`config.mk`:
```
export PLATFORM = asap7
export DESIGN_NAME = serial_tx_scheduler_flat
export DESIGN_NICKNAME = d
export VERILOG_FILES = /design/src/rtl/serial_tx_scheduler_if.sv /design/src/rtl/serial_tx_scheduler.sv /design/src/flat_wrapper.sv
export SDC_FILE = /design/constraint.sdc
export NUM_CORES = 1
export LEC_CHECK = 0
export BUFFER_PORTS_ARGS = -buffer_cell BUFx2_ASAP7_75t_R
export CAP_MARGIN = 20
export CORE_MARGIN = 3
export CORE_UTILIZATION = 47
export CORNER = BC
export CTS_CLUSTER_SIZE = 8
export DETAILED_ROUTE_END_ITERATION = 10
export HOLD_SLACK_MARGIN = 15.0
export PLACE_DENSITY = 0.72
export SLEW_MARGIN = 0
export SYNTH_ARGS = -nofsm -noshare
export SYNTH_HDL_FRONTEND = slang
export SYNTH_SLANG_ARGS = --single-unit
```
`constraint.sdc`:
```
# times in ps, capacitances in fF
create_clock -name clk -period 150 [get_ports clk]
set_clock_uncertainty 5 [all_clocks]
set_input_delay 7.5 -clock clk [delete_from_list [all_inputs] [get_ports clk]]
set_output_delay 7.5 -clock clk [all_outputs]
set_load 5 [all_outputs]
```
`src/rtl/serial_tx_scheduler_if.sv`:
```
// Requester/shifter bundle for serial_tx_scheduler. The scheduler connects
// through the slave modport; requesters and shifter use the master modport.
interface serial_tx_scheduler_if;
  logic       req0;
  logic [7:0] data0;
  logic       ack0;
  logic       req1;
  logic [7:0] data1;
  logic       ack1;
  logic       shLoad;
  logic [7:0] shData;
  logic       shSIn;
  logic       txValid;
  logic       txSel;
  logic       busy;
  logic       done;

  modport master (
    output req0, data0, req1, data1,
    input  ack0, ack1, shLoad, shData, shSIn, txValid, txSel, busy, done
  );

  modport slave (
    input  req0, data0, req1, data1,
    output ack0, ack1, shLoad, shData, shSIn, txValid, txSel, busy, done
  );
endinterface

```
`src/rtl/serial_tx_scheduler.sv`:
```
// Two-requester round-robin scheduler that feeds one byte at a time to an
// external parallel-to-serial shifter (MSB first), followed by GAP idle cycles.
module serial_tx_scheduler #(
  parameter int unsigned GAP  = 1,
  parameter logic        FILL = 1'b0
) (
  input logic                   clk,
  input logic                   reset,
  serial_tx_scheduler_if.slave  io_bus
);

  localparam logic [1:0] S_IDLE  = 2'd0;
  localparam logic [1:0] S_LOAD  = 2'd1;
  localparam logic [1:0] S_SHIFT = 2'd2;
  localparam logic [1:0] S_GAP   = 2'd3;

  localparam logic [3:0] GAP_LAST = (GAP == 0) ? 4'd0 : 4'(GAP - 1);

  logic [1:0] r_state;
  logic [2:0] r_bitCnt;
  logic [3:0] r_gapCnt;
  logic       r_lastSel;
  logic       r_ack0;
  logic       r_ack1;
  logic       r_shLoad;
  logic [7:0] r_shData;
  logic       r_txValid;
  logic       r_txSel;
  logic       r_busy;
  logic       r_done;

  logic       w_reqAny;
  logic       w_grantSel;
  logic       w_grant;
  logic [1:0] w_stateNxt;

  // Contention goes to whoever was not served last; a lone requester always wins.
  always_comb begin
    w_reqAny = io_bus.req0 | io_bus.req1;
    if (io_bus.req0 && io_bus.req1) begin
      w_grantSel = ~r_lastSel;
    end else begin
      w_grantSel = io_bus.req1;
    end
    w_grant = (r_state == S_IDLE) && w_reqAny;
  end

  always_comb begin
    w_stateNxt = r_state;
    unique case (r_state)
      S_IDLE:  if (w_reqAny) w_stateNxt = S_LOAD;
      S_LOAD:  w_stateNxt = S_SHIFT;
      S_SHIFT: if (r_bitCnt == 3'd7) w_stateNxt = (GAP == 0) ? S_IDLE : S_GAP;
      S_GAP:   if (r_gapCnt == GAP_LAST) w_stateNxt = S_IDLE;
      default: w_stateNxt = S_IDLE;
    endcase
  end

  // Outputs are registered from the next-state decode so they line up with
  // the state they describe rather than lagging it by a cycle.
  always_ff @(posedge clk) begin
    if (reset) begin
      r_state   <= S_IDLE;
      r_bitCnt  <= '0;
      r_gapCnt  <= '0;
      r_lastSel <= 1'b1;
      r_ack0    <= 1'b0;
      r_ack1    <= 1'b0;
      r_shLoad  <= 1'b0;
      r_shData  <= '0;
      r_txValid <= 1'b0;
      r_txSel   <= 1'b0;
      r_busy    <= 1'b0;
      r_done    <= 1'b0;
    end else begin
      r_state   <= w_stateNxt;
      r_bitCnt  <= (r_state == S_SHIFT) ? r_bitCnt + 3'd1 : 3'd0;
      r_gapCnt  <= (r_state == S_GAP && w_stateNxt == S_GAP) ? r_gapCnt + 4'd1 : 4'd0;
      if (w_grant) begin
        r_shData  <= w_grantSel ? io_bus.data1 : io_bus.data0;
        r_txSel   <= w_grantSel;
        r_lastSel <= w_grantSel;
      end
      r_ack0    <= w_grant && !w_grantSel;
      r_ack1    <= w_grant && w_grantSel;
      r_shLoad  <= (w_stateNxt == S_LOAD);
      r_txValid <= (w_stateNxt == S_SHIFT);
      r_busy    <= (w_stateNxt != S_IDLE);
      r_done    <= (r_state == S_SHIFT) && (r_bitCnt == 3'd7);
    end
  end

  assign io_bus.ack0    = r_ack0;
  assign io_bus.ack1    = r_ack1;
  assign io_bus.shLoad  = r_shLoad;
  assign io_bus.shData  = r_shData;
  assign io_bus.shSIn   = FILL;
  assign io_bus.txValid = r_txValid;
  assign io_bus.txSel   = r_txSel;
  assign io_bus.busy    = r_busy;
  assign io_bus.done    = r_done;

  a_ack_onehot: assert property (@(posedge clk) !(r_ack0 && r_ack1));
  a_load_tx_excl: assert property (@(posedge clk) !(r_shLoad && r_txValid));

endmodule

```
`src/flat_wrapper.sv`:
```
// flat-port wrapper written by rule: the top's interface ports become plain ports
module serial_tx_scheduler_flat 
#(
  parameter int unsigned GAP  = 1,
  parameter logic        FILL = 1'b0
)
  (clk, reset, io_bus_req0, io_bus_data0, io_bus_req1, io_bus_data1, io_bus_ack0, io_bus_ack1, io_bus_shLoad, io_bus_shData, io_bus_shSIn, io_bus_txValid, io_bus_txSel, io_bus_busy, io_bus_done);
  serial_tx_scheduler_if io_bus_i ();
  input logic clk;
  input logic reset;
  input wire logic [$bits(io_bus_i.req0)-1:0] io_bus_req0;
  input wire logic [$bits(io_bus_i.data0)-1:0] io_bus_data0;
  input wire logic [$bits(io_bus_i.req1)-1:0] io_bus_req1;
  input wire logic [$bits(io_bus_i.data1)-1:0] io_bus_data1;
  output wire logic [$bits(io_bus_i.ack0)-1:0] io_bus_ack0;
  output wire logic [$bits(io_bus_i.ack1)-1:0] io_bus_ack1;
  output wire logic [$bits(io_bus_i.shLoad)-1:0] io_bus_shLoad;
  output wire logic [$bits(io_bus_i.shData)-1:0] io_bus_shData;
  output wire logic [$bits(io_bus_i.shSIn)-1:0] io_bus_shSIn;
  output wire logic [$bits(io_bus_i.txValid)-1:0] io_bus_txValid;
  output wire logic [$bits(io_bus_i.txSel)-1:0] io_bus_txSel;
  output wire logic [$bits(io_bus_i.busy)-1:0] io_bus_busy;
  output wire logic [$bits(io_bus_i.done)-1:0] io_bus_done;
  assign io_bus_i.req0 = io_bus_req0;
  assign io_bus_i.data0 = io_bus_data0;
  assign io_bus_i.req1 = io_bus_req1;
  assign io_bus_i.data1 = io_bus_data1;
  assign io_bus_ack0 = io_bus_i.ack0;
  assign io_bus_ack1 = io_bus_i.ack1;
  assign io_bus_shLoad = io_bus_i.shLoad;
  assign io_bus_shData = io_bus_i.shData;
  assign io_bus_shSIn = io_bus_i.shSIn;
  assign io_bus_txValid = io_bus_i.txValid;
  assign io_bus_txSel = io_bus_i.txSel;
  assign io_bus_busy = io_bus_i.busy;
  assign io_bus_done = io_bus_i.done;
  serial_tx_scheduler #(.GAP(GAP), .FILL(FILL)) u_core (.clk(clk), .reset(reset), .io_bus(io_bus_i));
endmodule
```
# ---- Word-level counts from Yosys, hierarchy flattened
# Index checks and enable logic that the tools add are counted.
dict set report totals {
  reg_bits 25
  inputBits 20
  out_inout_bits 16
  elab_cells 43
}
dict set report classes {
  addsub 2
  eq_ne 7
  muxes 6
  n_bitwise 4
  n_reduce_logical 12
}
# cell n
set ops {}
lappend ops {{2-bit equality test, second input constant} 4}
lappend ops {{8-bit 2-to-1 mux} 1}
lappend ops {{2-bit case mux with 4 select lines} 1}
lappend ops {{1-bit logical AND} 6}
lappend ops {{2-bit 2-to-1 mux} 3}
lappend ops {{4-bit by 1-bit adder with 4-bit output, second input constant} 1}
lappend ops {{2-bit by 1-bit equality test with 1-bit output, second input constant} 2}
lappend ops {{4-bit logical NOT} 1}
lappend ops {{2-bit OR reduction} 2}
lappend ops {{3-bit by 1-bit adder with 3-bit output, second input constant} 1}
lappend ops {{3-bit equality test, second input constant} 1}
lappend ops {{1-bit inverter} 3}
lappend ops {{2-bit logical NOT} 1}
lappend ops {{2-bit nonzero test} 1}
lappend ops {{1-bit logical NOT} 1}
lappend ops {{1-bit 2-to-1 mux} 1}
lappend ops {{1-bit bitwise OR} 1}

# ---- Longest topological paths before layout
# Gate-level depths: netlist of the first run.
dict set report depth {
  word_depth 7
  depth_mapped 6
  depth_no_buf 3
}

# ---- Least setup slack after synthesis of the first run
# Ideal clock, no wire load.
dict set report synth_path {
  path_kind {flip-flop to flip-flop}
  start {register u_core.r_state[1]}
  end {register u_core.r_shData[0] (netlist: u_core.io_bus.shData[0])}
  setup_time_ps 15.1
  arrival_ps 136.5
  required_ps 129.9
  path_slack_ps -6.6
  path_stages_with_launch 7
  n_path_buf 3
  synth_period_minus_slack_ps 156.6
  path_cell_list {DFFHQNx1 BUFx6f OA211x2 BUFx6f BUFx6f NOR2x1 OA31x2}
}
dict set report synth_via {
  elab_chain_cells 2
}
# item line_no
set synth_rtl {}
lappend synth_rtl {{start, declared} serial_tx_scheduler.sv:19} ;# logic [1:0] r_state;
lappend synth_rtl {{start signal, assigned} serial_tx_scheduler.sv:76} ;# r_state <= w_stateNxt;
lappend synth_rtl {{2-bit logical NOT} serial_tx_scheduler.sv:45} ;# w_grant = (r_state == S_IDLE) && w_reqAny;
lappend synth_rtl {{1-bit logical AND} serial_tx_scheduler.sv:45}
lappend synth_rtl {{end signal, assigned} serial_tx_scheduler.sv:80} ;# r_shData <= w_grantSel ? io_bus.data1 : io_bus.data0;
lappend synth_rtl {{end, declared} serial_tx_scheduler.sv:26} ;# logic [7:0] r_shData;
# Every way passes these cells.
# A chain may end at the register's enable or synchronous reset.

# ---- Final worst setup path of the first run
dict set report layout_path {
  start {register u_core.r_state[0]}
  end {register u_core.r_shData[3] (netlist: u_core.io_bus.shData[3])}
}
# The elaborated chain is that of the path after synthesis.

==> impl_metrics.ini, run 1 <==
[clocking]
ctsRootBufferMaster = BUFx2
clk_pin_slew_ps = 30
cts_inserted_buffers = 3
insertion_delay_ps = 37
cts_tree = done
cts_max_path_buffers = 2
cts_resized = 0
clock_sinks = 25
htreeDepth = 1

[yosys]
synth_area_um2 = 17.0
ys_seq_area_share_pct = 42.9
ys_warn_count = 1
synth_seq_cells = 25
netlist_instances = 124
synth_compound_area_share_pct = 19.1
syn-num-nets = 144
synthXorXnorAreaFrac_pct = 2.83
yosys.area_share.simple_pct = 22.9
synthDistinctLibCells = 26
synth.area.top_cells = DFFHQNx1, OA31x2, NOR2x1
synth_comb_area_leader = simple AND/OR/NAND/NOR gates
synth_top_area_share_pct = 42.9
avgSynthCellArea_um2 = 0.137
synth_fa_ha_area_share_pct = 0
yosys.area.top_type = DFFHQNx1

[grt]
globalRouteOverflowTotal = 0
track_usage_pct = 3.64
grt_pass1_wl_um = 681
grt_max_degree = 14
first_global_vias = 1428

[worst_setup_path]
worstPathCellList = OA211x2, BUFx6f, NOR2x1, OA31x2
required_ps = 174
slowest_stage = DFFHQNx1
start_kind = register
cp_top_family = compound AO/OA/AOI/OAI gates
critPathBufInv = 1
cp-end-kind = register
cpPeakStageDelay_ps = 48
path_class = register to register
arrival_ps = 169
cp_max_fo = 7

[sta]
fmax_ghz = 6.89
hold_viol = 0
fin_setup_tns_ps = 0
setup_viol = 0
rsz0062_at_grt = no
slew_headroom_pct = 87.7
finalCritPeriodShare_pct = 96.7
slew_viol_final = 0
period_needed_ps = 145
worstMarginPinSlew_ps = 39.3
postLayoutSetupSlackWorst_ps = 4.92

[drt]
drt_iter0_markers = 15
firstDrtPassIters = 3
vias = 1417
ant_nets = 0
viasPerCell = 5.58
post-route-drc-count = 0
drt_wl_total_um = 446
drt-wirelength-per-cell_um = 1.76

[layout]
most-common-layout-cells = BUFx2, DFFHQNx1, INVx1
nets = 233
final_common_cell = BUFx2
layout-drive-gt1-share_pct = 57.5
stdcell_area_um2 = 24.6
syn2layout_area_growth_pct = 44.7
antennaDiodeCount = 0

[power]
totalPowerFinal_mw = 0.623
power_density_nw_per_um2 = 25400
max-vdd-ir-drop_v = 0.00659
p_leak_nw = 14.1

[floorplan]
num_rows = 21
boundaryPins = 36
die_w_um = 12.0
dieArea_um2 = 144
coreArea_um2 = 33.7
start_util_pct = 50.4
die-height_um = 12.0

[placement]
gp_congestion = 0.495
hpwl_um = 298
place_area_um2 = 20.3
dp_slack_ps = -1.48
portBuffers = 34

[outcome]
status = finished, final reports clean

[flow_run]
maxCapViolations = 0

[min_path]
min_path_type = input pin to register
-- what timing repair did --
action	CTS	global route
hold buffers	51	0
pin swaps	4	1
hold endpoints to repair	25	0
setup endpoints to repair	2	8
setup buffers	0	2
-- layout make-up --
class / instances / area [µm²]
tie cells: 1 / 0.0437
multi-input cells: 66 / 7.71
fillers: 157 / 9.10
repair buffers: 93 / 7.01
clock buffers: 4 / 0.292
flip-flops and latches: 25 / 7.29
well taps: 42 / 1.22
inverters: 23 / 1.01
-- kinds of logic after synthesis --
logic type             Yosys count
XOR/XNOR                         3
AO/OA/AOI/OAI                   23
buffers and inverters           32
other                            1
AND/OR/NAND/NOR                 40
flip-flops                      25
-- routing by layer --
| metal | GRT usage, % | routed length (µm) | up-vias |
|---|---|---|---|
| M1 | - | - | 588 |
| M2 | 6.87 | 155 | 732 |
| M3 | 7.35 | 219 | 70 |
| M4 | 0.998 | 23 | 27 |
| M5 | 2.55 | 48 | 0 |
| M6 | 0 | 0 | 0 |
| M7 | 0 | 0 | - |
-- where the power goes --
| part | internal, mW | leakage, nW | total [mW] | switching [mW] |
|---|---|---|---|---|
| registers | 0.283 | 4.04 | 0.298 | 0.0151 |
| clock network | 0.0359 | 0.174 | 0.111 | 0.0755 |
| logic | 0.106 | 9.92 | 0.214 | 0.107 |
-- path summary, 6_finish.rpt --
| path | startpoint | end | slack [ps] | depth (start not counted) |
|---|---|---|---|---|
| setup / recovery | u_core.r_state[0]$_SDFF_PP0_ | u_core.io_bus.shData[3]$_SDFFE_PP0P_ | 5 | 4 |
| hold / removal | io_bus_data0[1] | u_core.io_bus.shData[1]$_SDFFE_PP0P_ | 18 | 5 |
| setup reg to reg | u_core.r_state[0]$_SDFF_PP0_ | u_core.io_bus.shData[3]$_SDFFE_PP0P_ | 5 | 4 |
| hold reg to reg | u_core.io_bus.txSel$_SDFFE_PP0P_ | u_core.io_bus.txSel$_SDFFE_PP0P_ | 41 | 2 |
-- synth_stat cells --
cell type / instances
AO21x1: 2
AND3x2: 1
AND4x1: 8
INVx1: 23
DFFHQNx1: 25
TIELOx1: 1
AND2x2: 3
BUFx6f: 5
XNOR2x2: 2
BUFx2: 3
NAND2x1: 3
AOI21x1: 1
AO32x1: 1
NOR3x1: 3
OA31x2: 5
OA21x2: 2
OAI21x1: 2
BUFx3: 1
OA211x2: 7
XOR2x2: 1
OR3x1: 5
NOR2x1: 12
AO221x2: 3
OR4x1: 1
AND3x1: 3
AND4x2: 1
-- stage by stage --
| stage | hold WS (ps) | std cells | util [%] |
|---|---|---|---|
| after floorplan | 4.43 | 124 | - |
| after global placement | 22.7 | 197 | 60.2 |
| after detailed placement | 23.0 | 197 | 60.2 |
| after CTS | 16.1 | 252 | 72.1 |
| after global routing | 16.8 | 254 | 73.0 |
| final | 18.5 | 254 | 73.0 |
-- tightest hold or removal path, delay by kind of cell --
| family | cells | cell delay (ps) |
|---|---|---|
| AOI/OAI and AO/OA | 1 | 19 |
| buffers and inverters | 4 | 47 |
-- sequential cells by signal, indices dropped and copies added (netlist names) --
register / flops
u_core.io_bus.shData: 8
u_core.r_gapCnt: 4
u_core.r_bitCnt: 3
u_core.r_state: 2
u_core.io_bus.ack0: 1
u_core.io_bus.ack1: 1
u_core.io_bus.busy: 1
u_core.io_bus.done: 1
u_core.io_bus.shLoad: 1
u_core.io_bus.txSel: 1
u_core.io_bus.txValid: 1
u_core.r_lastSel: 1
(Power assumes the default switching activity.)
==> inputs of run 2 (changes only) <==
ABC_AREA = 1   (was default)
CORE_UTILIZATION = 48   (was 47)
==> impl_metrics.ini, run 2 <==
[floorplan]
die-height_um = 12.3
coreArea_um2 = 36.9
boundaryPins = 36
start_util_pct = 51.4
num_rows = 22
die_w_um = 12.3
dieArea_um2 = 151

[clocking]
clock_sinks = 25
cts_tree = done
insertion_delay_ps = 36
cts_inserted_buffers = 3
cts_max_path_buffers = 2
postCtsSetupBuffers = 0
clk_pin_slew_ps = 30
ctsRootBufferMaster = BUFx2
htreeDepth = 1
cts_resized = 0

[sta]
finalCritPeriodShare_pct = 94.4
postLayoutSetupSlackWorst_ps = 8.45
hold_viol = 0
fin_setup_tns_ps = 0
setup_viol = 0
fmax_ghz = 7.06
period_needed_ps = 142
worstMarginPinSlew_ps = 68.9
rsz0062_at_grt = no
slew_headroom_pct = 78.5
slew_viol_final = 0
hold_slack_ps = 16.7

[worst_setup_path]
required_ps = 174
reg2reg_from = u_core.r_state[1]$_SDFF_PP0_
cp-end-kind = register
cp_max_fo = 10
crit_end = u_core.r_lastSel$_SDFFE_PP1P_
crit_cells = 5
reg2reg_slack_ps = 8
cpPeakStageDelay_ps = 44
path_common_cell = NAND2x1
reg2reg_to = u_core.r_lastSel$_SDFFE_PP1P_
arrival_ps = 165
slowest_stage = DFFHQNx1
path_class = register to register
start_kind = register
rr_worst_depth = 5
crit_path_start = u_core.r_state[1]$_SDFF_PP0_
critPathBufInv = 1
worstPathCellList = NAND2x1, NOR2x2, INVx4, NAND2x1, NAND3x2
cp_top_family = simple AND/OR/NAND/NOR gates

[yosys]
syn-num-nets = 177
synth.area.top_cells = DFFHQNx1, AOI21x1, INVx1
avgSynthCellArea_um2 = 0.121
synth_area_um2 = 19.0
async_flop_share_pct = 0
ys_seq_area_share_pct = 38.5
netlist_instances = 157
ys.flop_type = DFFHQNx1
synthDistinctLibCells = 22
synth_most_common_cell = INVx1
ys_warn_count = 1
synth_top_area_share_pct = 38.5
yosys.area.top_type = DFFHQNx1
synthTopCellsByCount = INVx1, DFFHQNx1, AOI21x1
synth_seq_cells = 25

[drt]
post-route-drc-count = 0
vias = 1486
drt-wirelength-per-cell_um = 1.51
drt_iter0_markers = 27
ant_nets = 0
firstDrtPassIters = 2
drt_wl_total_um = 438
viasPerCell = 5.11

[power]
totalPowerFinal_mw = 0.600
power_density_nw_per_um2 = 22600
p_leak_nw = 14.9
max-vdd-ir-drop_v = 0.00735

[placement]
hpwl_um = 319
gp_congestion = 0.482
portBuffers = 34
dp_slack_ps = 9.10

[grt]
track_usage_pct = 3.61
first_global_vias = 1559
globalRouteOverflowTotal = 0
grt_max_degree = 14
grt_pass1_wl_um = 696

[layout]
syn2layout_area_growth_pct = 40.0
nets = 268
finish.utilization_pct = 71.9
final_common_cell = BUFx2
most-common-layout-cells = BUFx2, INVx1, DFFHQNx1
largest_reg_flops = 8
antennaDiodeCount = 0
layout-drive-gt1-share_pct = 44.5

[min_path]
min_path_type = input pin to register

[flow_run]
maxCapViolations = 0

[outcome]
status = finished, final reports clean
## run 2: cell count changes after synthesis, sizes merged, moves of 5 or more
| cell | before | now |
|---|---|---|
| AND4 | 9 | 1 |
| AOI21 | 1 | 20 |
| INV | 23 | 41 |
| NAND2 | 3 | 18 |
| NOR2 | 12 | 18 |
| OA211 | 7 | 0 |
| OA31 | 5 | 0 |
| OAI21 | 2 | 12 |
| OR3 | 5 | 0 |
## run 2: routing by layer
layer	routed length [µm]	up-vias	global-route usage (%)
M1	-	641	-
M2	143	740	6.47
M3	200	79	7.14
M4	52	26	2.01
M5	41	0	2.10
M6	0	0	0
M7	0	-	0
## run 2: how the worst min path moves through the flow
stage | from | endpoint | slack [ps] | cells after the start
floorplan | reset | u_core.io_bus.shData[2]$_SDFFE_PP0P_ | 12 | 2
global placement | reset | u_core.r_lastSel$_SDFFE_PP1P_ | 27 | 3
detailed placement | reset | u_core.r_lastSel$_SDFFE_PP1P_ | 27 | 3
CTS | io_bus_req0 | u_core.io_bus.shLoad$_SDFF_PP0_ | 15 | 5
global route | io_bus_data1[5] | u_core.io_bus.shData[5]$_SDFFE_PP0P_ | 16 | 7
finish | io_bus_data1[7] | u_core.io_bus.shData[7]$_SDFFE_PP0P_ | 17 | 7
## run 2: cells by family (layout without fill, tap and decap cells)
group	Yosys count	count (layout)	share of synthesized area [%]
DFF	25	25	38.5
xor gates and xnor gates	2	2	1.69
other	1	1	0.231
AOI/OAI and AO/OA	32	32	19.7
buffers and inverters	46	136	13.8
and+or+nand+nor	51	51	26.2
## run 2: cell type report
class,instances,area (µm²)
tap,44,1.28
fill,177,10.4
tie,1,0.0437
inverter,41,1.85
multi-input combinational,85,9.01
timing repair buffer,91,6.77
sequential,25,7.29
clock buffer,4,0.292
## run 2: what timing repair did
action | in CTS | in global routing
endpoints found under the hold margin | 25 | 0
hold buffers | 48 | 0
setup endpoints to repair | 0 | 0
## run 2: per-stage QoR
stage                     cell area, µm²  std cells
after floorplan                     19.0        157
after global placement              22.7        239
after detailed placement            22.7        239
after CTS                           26.5        291
after global routing                26.5        291
final                               26.5        291
## run 2: power by group
group	internal, mW	leakage, nW	switching [mW]	total, mW
clock	0.0359	0.174	0.0747	0.111
combinational	0.0848	10.7	0.122	0.206
sequential	0.276	4.05	0.00690	0.283
## run 2: worst min-delay path, cell delays in order
cell and delay [ps]:
BUFx2 10, BUFx2 12, BUFx2 12, INVx1 5
NOR2x1 8, OAI21x1 9, AOI21x1 6
==> inputs of run 3 (changes only) <==
CORE_UTILIZATION = 53   (was 48)
PLACE_DENSITY = 0.76   (was 0.72)
clock period = 160 ps   (was 150 ps; I/O delays follow)
==> impl_metrics.ini, run 3 (synthesized netlist as in run 2, its figures left out) <==
[outcome]
status = finished, final reports clean

[placement]
dpl.cell_count = 232
hpwl_um = 322
dp_slack_ps = 3.53
place_area_um2 = 22.2
portBuffers = 34
gp_congestion = 0.500

[layout]
largest_reg_flops = 8
final_common_cell = BUFx2
layout-drive-gt1-share_pct = 44.8
fill_cells = 163
most-common-layout-cells = BUFx2, INVx1, DFFHQNx1
nets = 269
antennaDiodeCount = 0
stdcell_area_um2 = 26.6
syn2layout_area_growth_pct = 40.1
instances_no_fill = 290

[grt]
grt_util_m2_pct = 6.82
grt_max_degree = 14
first_global_vias = 1556
track_usage_pct = 3.84
grt_pass1_wl_um = 726
globalRouteOverflowTotal = 0
grt_busiest_layer = M3
grt_util_m3_pct = 8.23
grt_use_m4_pct = 1.70

[worst_setup_path]
arrival_ps = 174
reg2reg_slack_ps = 7
critPathBufInv = 2
cp-end-kind = register
cp_top_family = flip-flops
path_common_cell = AOI21x1
start_kind = register
cp_max_fo = 8
cpPeakStageDelay_ps = 45
required_ps = 181
rr_worst_depth = 6
slowest_stage = DFFHQNx1
path_class = register to register
crit_cells = 6
worstPathCellList = INVx1, NAND2x1, AOI21x1, BUFx2, OAI21x1, AOI21x1

[sta]
slew_headroom_pct = 74.6
setup_viol = 0
worstMarginPinSlew_ps = 81.4
slew_viol_final = 0
postLayoutSetupSlackWorst_ps = 6.89
fmax_ghz = 6.53
hold_viol = 0
finalCritPeriodShare_pct = 95.7
fin_setup_tns_ps = 0
rsz0062_at_grt = no
period_needed_ps = 153

[drt]
viasPerCell = 5.26
wl_m2_um = 162
post-route-drc-count = 0
ant_nets = 0
drt_wl_total_um = 455
m3_length_um = 225
drt-wirelength-per-cell_um = 1.57
vias = 1526
route.m4.wl_um = 34
firstDrtPassIters = 2
drt_iter0_markers = 24

[floorplan]
dieArea_um2 = 144
num_rows = 21
boundaryPins = 36
die-height_um = 12.0
coreArea_um2 = 33.7
die_w_um = 12.0
start_util_pct = 56.3

[power]
max-vdd-ir-drop_v = 0.00786
power_density_nw_per_um2 = 21300
totalPowerFinal_mw = 0.565
p_leak_nw = 14.8

[clocking]
ctsRootBufferMaster = BUFx2
cts_resized = 0
htreeDepth = 1
clock_sinks = 25
cts_max_path_buffers = 2
cts_inserted_buffers = 3
insertion_delay_ps = 36
clk_pin_slew_ps = 29
cts_tree = done

[min_path]
min_path_type = input pin to register
whs_path_depth = 7

[flow_run]
maxCapViolations = 0
## run 3: changes by cell type in the layout (fill, tap and decap cells not counted), sizes merged
cell	delta
BUF	+1
## run 3: worst paths after layout
kind / startpoint / endpoint
hold reg to reg: u_core.r_bitCnt[2]$_SDFF_PP0_ / u_core.r_bitCnt[2]$_SDFF_PP0_
setup reg to reg: u_core.r_lastSel$_SDFFE_PP1P_ / u_core.io_bus.shData[6]$_SDFFE_PP0P_
hold / removal: io_bus_data1[2] / u_core.io_bus.shData[2]$_SDFFE_PP0P_
setup / recovery: u_core.r_lastSel$_SDFFE_PP1P_ / u_core.io_bus.shData[6]$_SDFFE_PP0P_
## run 3: cell type report
| cell class | count | area (µm²) | share of cell area [%] |
|---|---|---|---|
| Clock buffer | 4 | 0.292 | 1.10 |
| Inverter | 41 | 1.85 | 6.97 |
| Multi-Input combinational cell | 85 | 9.01 | 33.9 |
| Sequential cell | 25 | 7.29 | 27.5 |
| Tap cell | 42 | 1.22 | 4.61 |
| Tie cell | 1 | 0.0437 | 0.165 |
| Timing Repair Buffer | 92 | 6.84 | 25.8 |
## run 3: routing by layer
metal  vias up  share of wire [%]
M4          25                7.5
M5           2                7.3
M6           0                  0
M3          61                 49
M7           -                  0
M1         643                  -
M2         795                 36
## run 3: stage by stage
stage	util, %	hold WS [ps]
global placement	66.1	27.6
CTS	78.4	17.1
floorplan	-	12.9
global route	78.8	16.7
finish	78.8	16.4
detailed placement	66.1	28.0
## run 3: power by group
group | switching, mW | internal (mW)
registers | 0.00685 | 0.259
clock network | 0.0687 | 0.0336
logic | 0.116 | 0.0815
## run 3: what timing repair did
item / 4_1_cts / 5_1_grt
hold buffers: 53 / 0
hold endpoints to repair: 25 / 0
setup buffers: 0 / 1
endpoints found under the setup margin: 0 / 1
## run 3: tightest hold or removal path, stage by stage
cell and delay, ps:
BUFx2 10, BUFx2 12, INVx1 6, NOR2x1 8
OAI21x1 8, BUFx2 12, AOI21x1 6
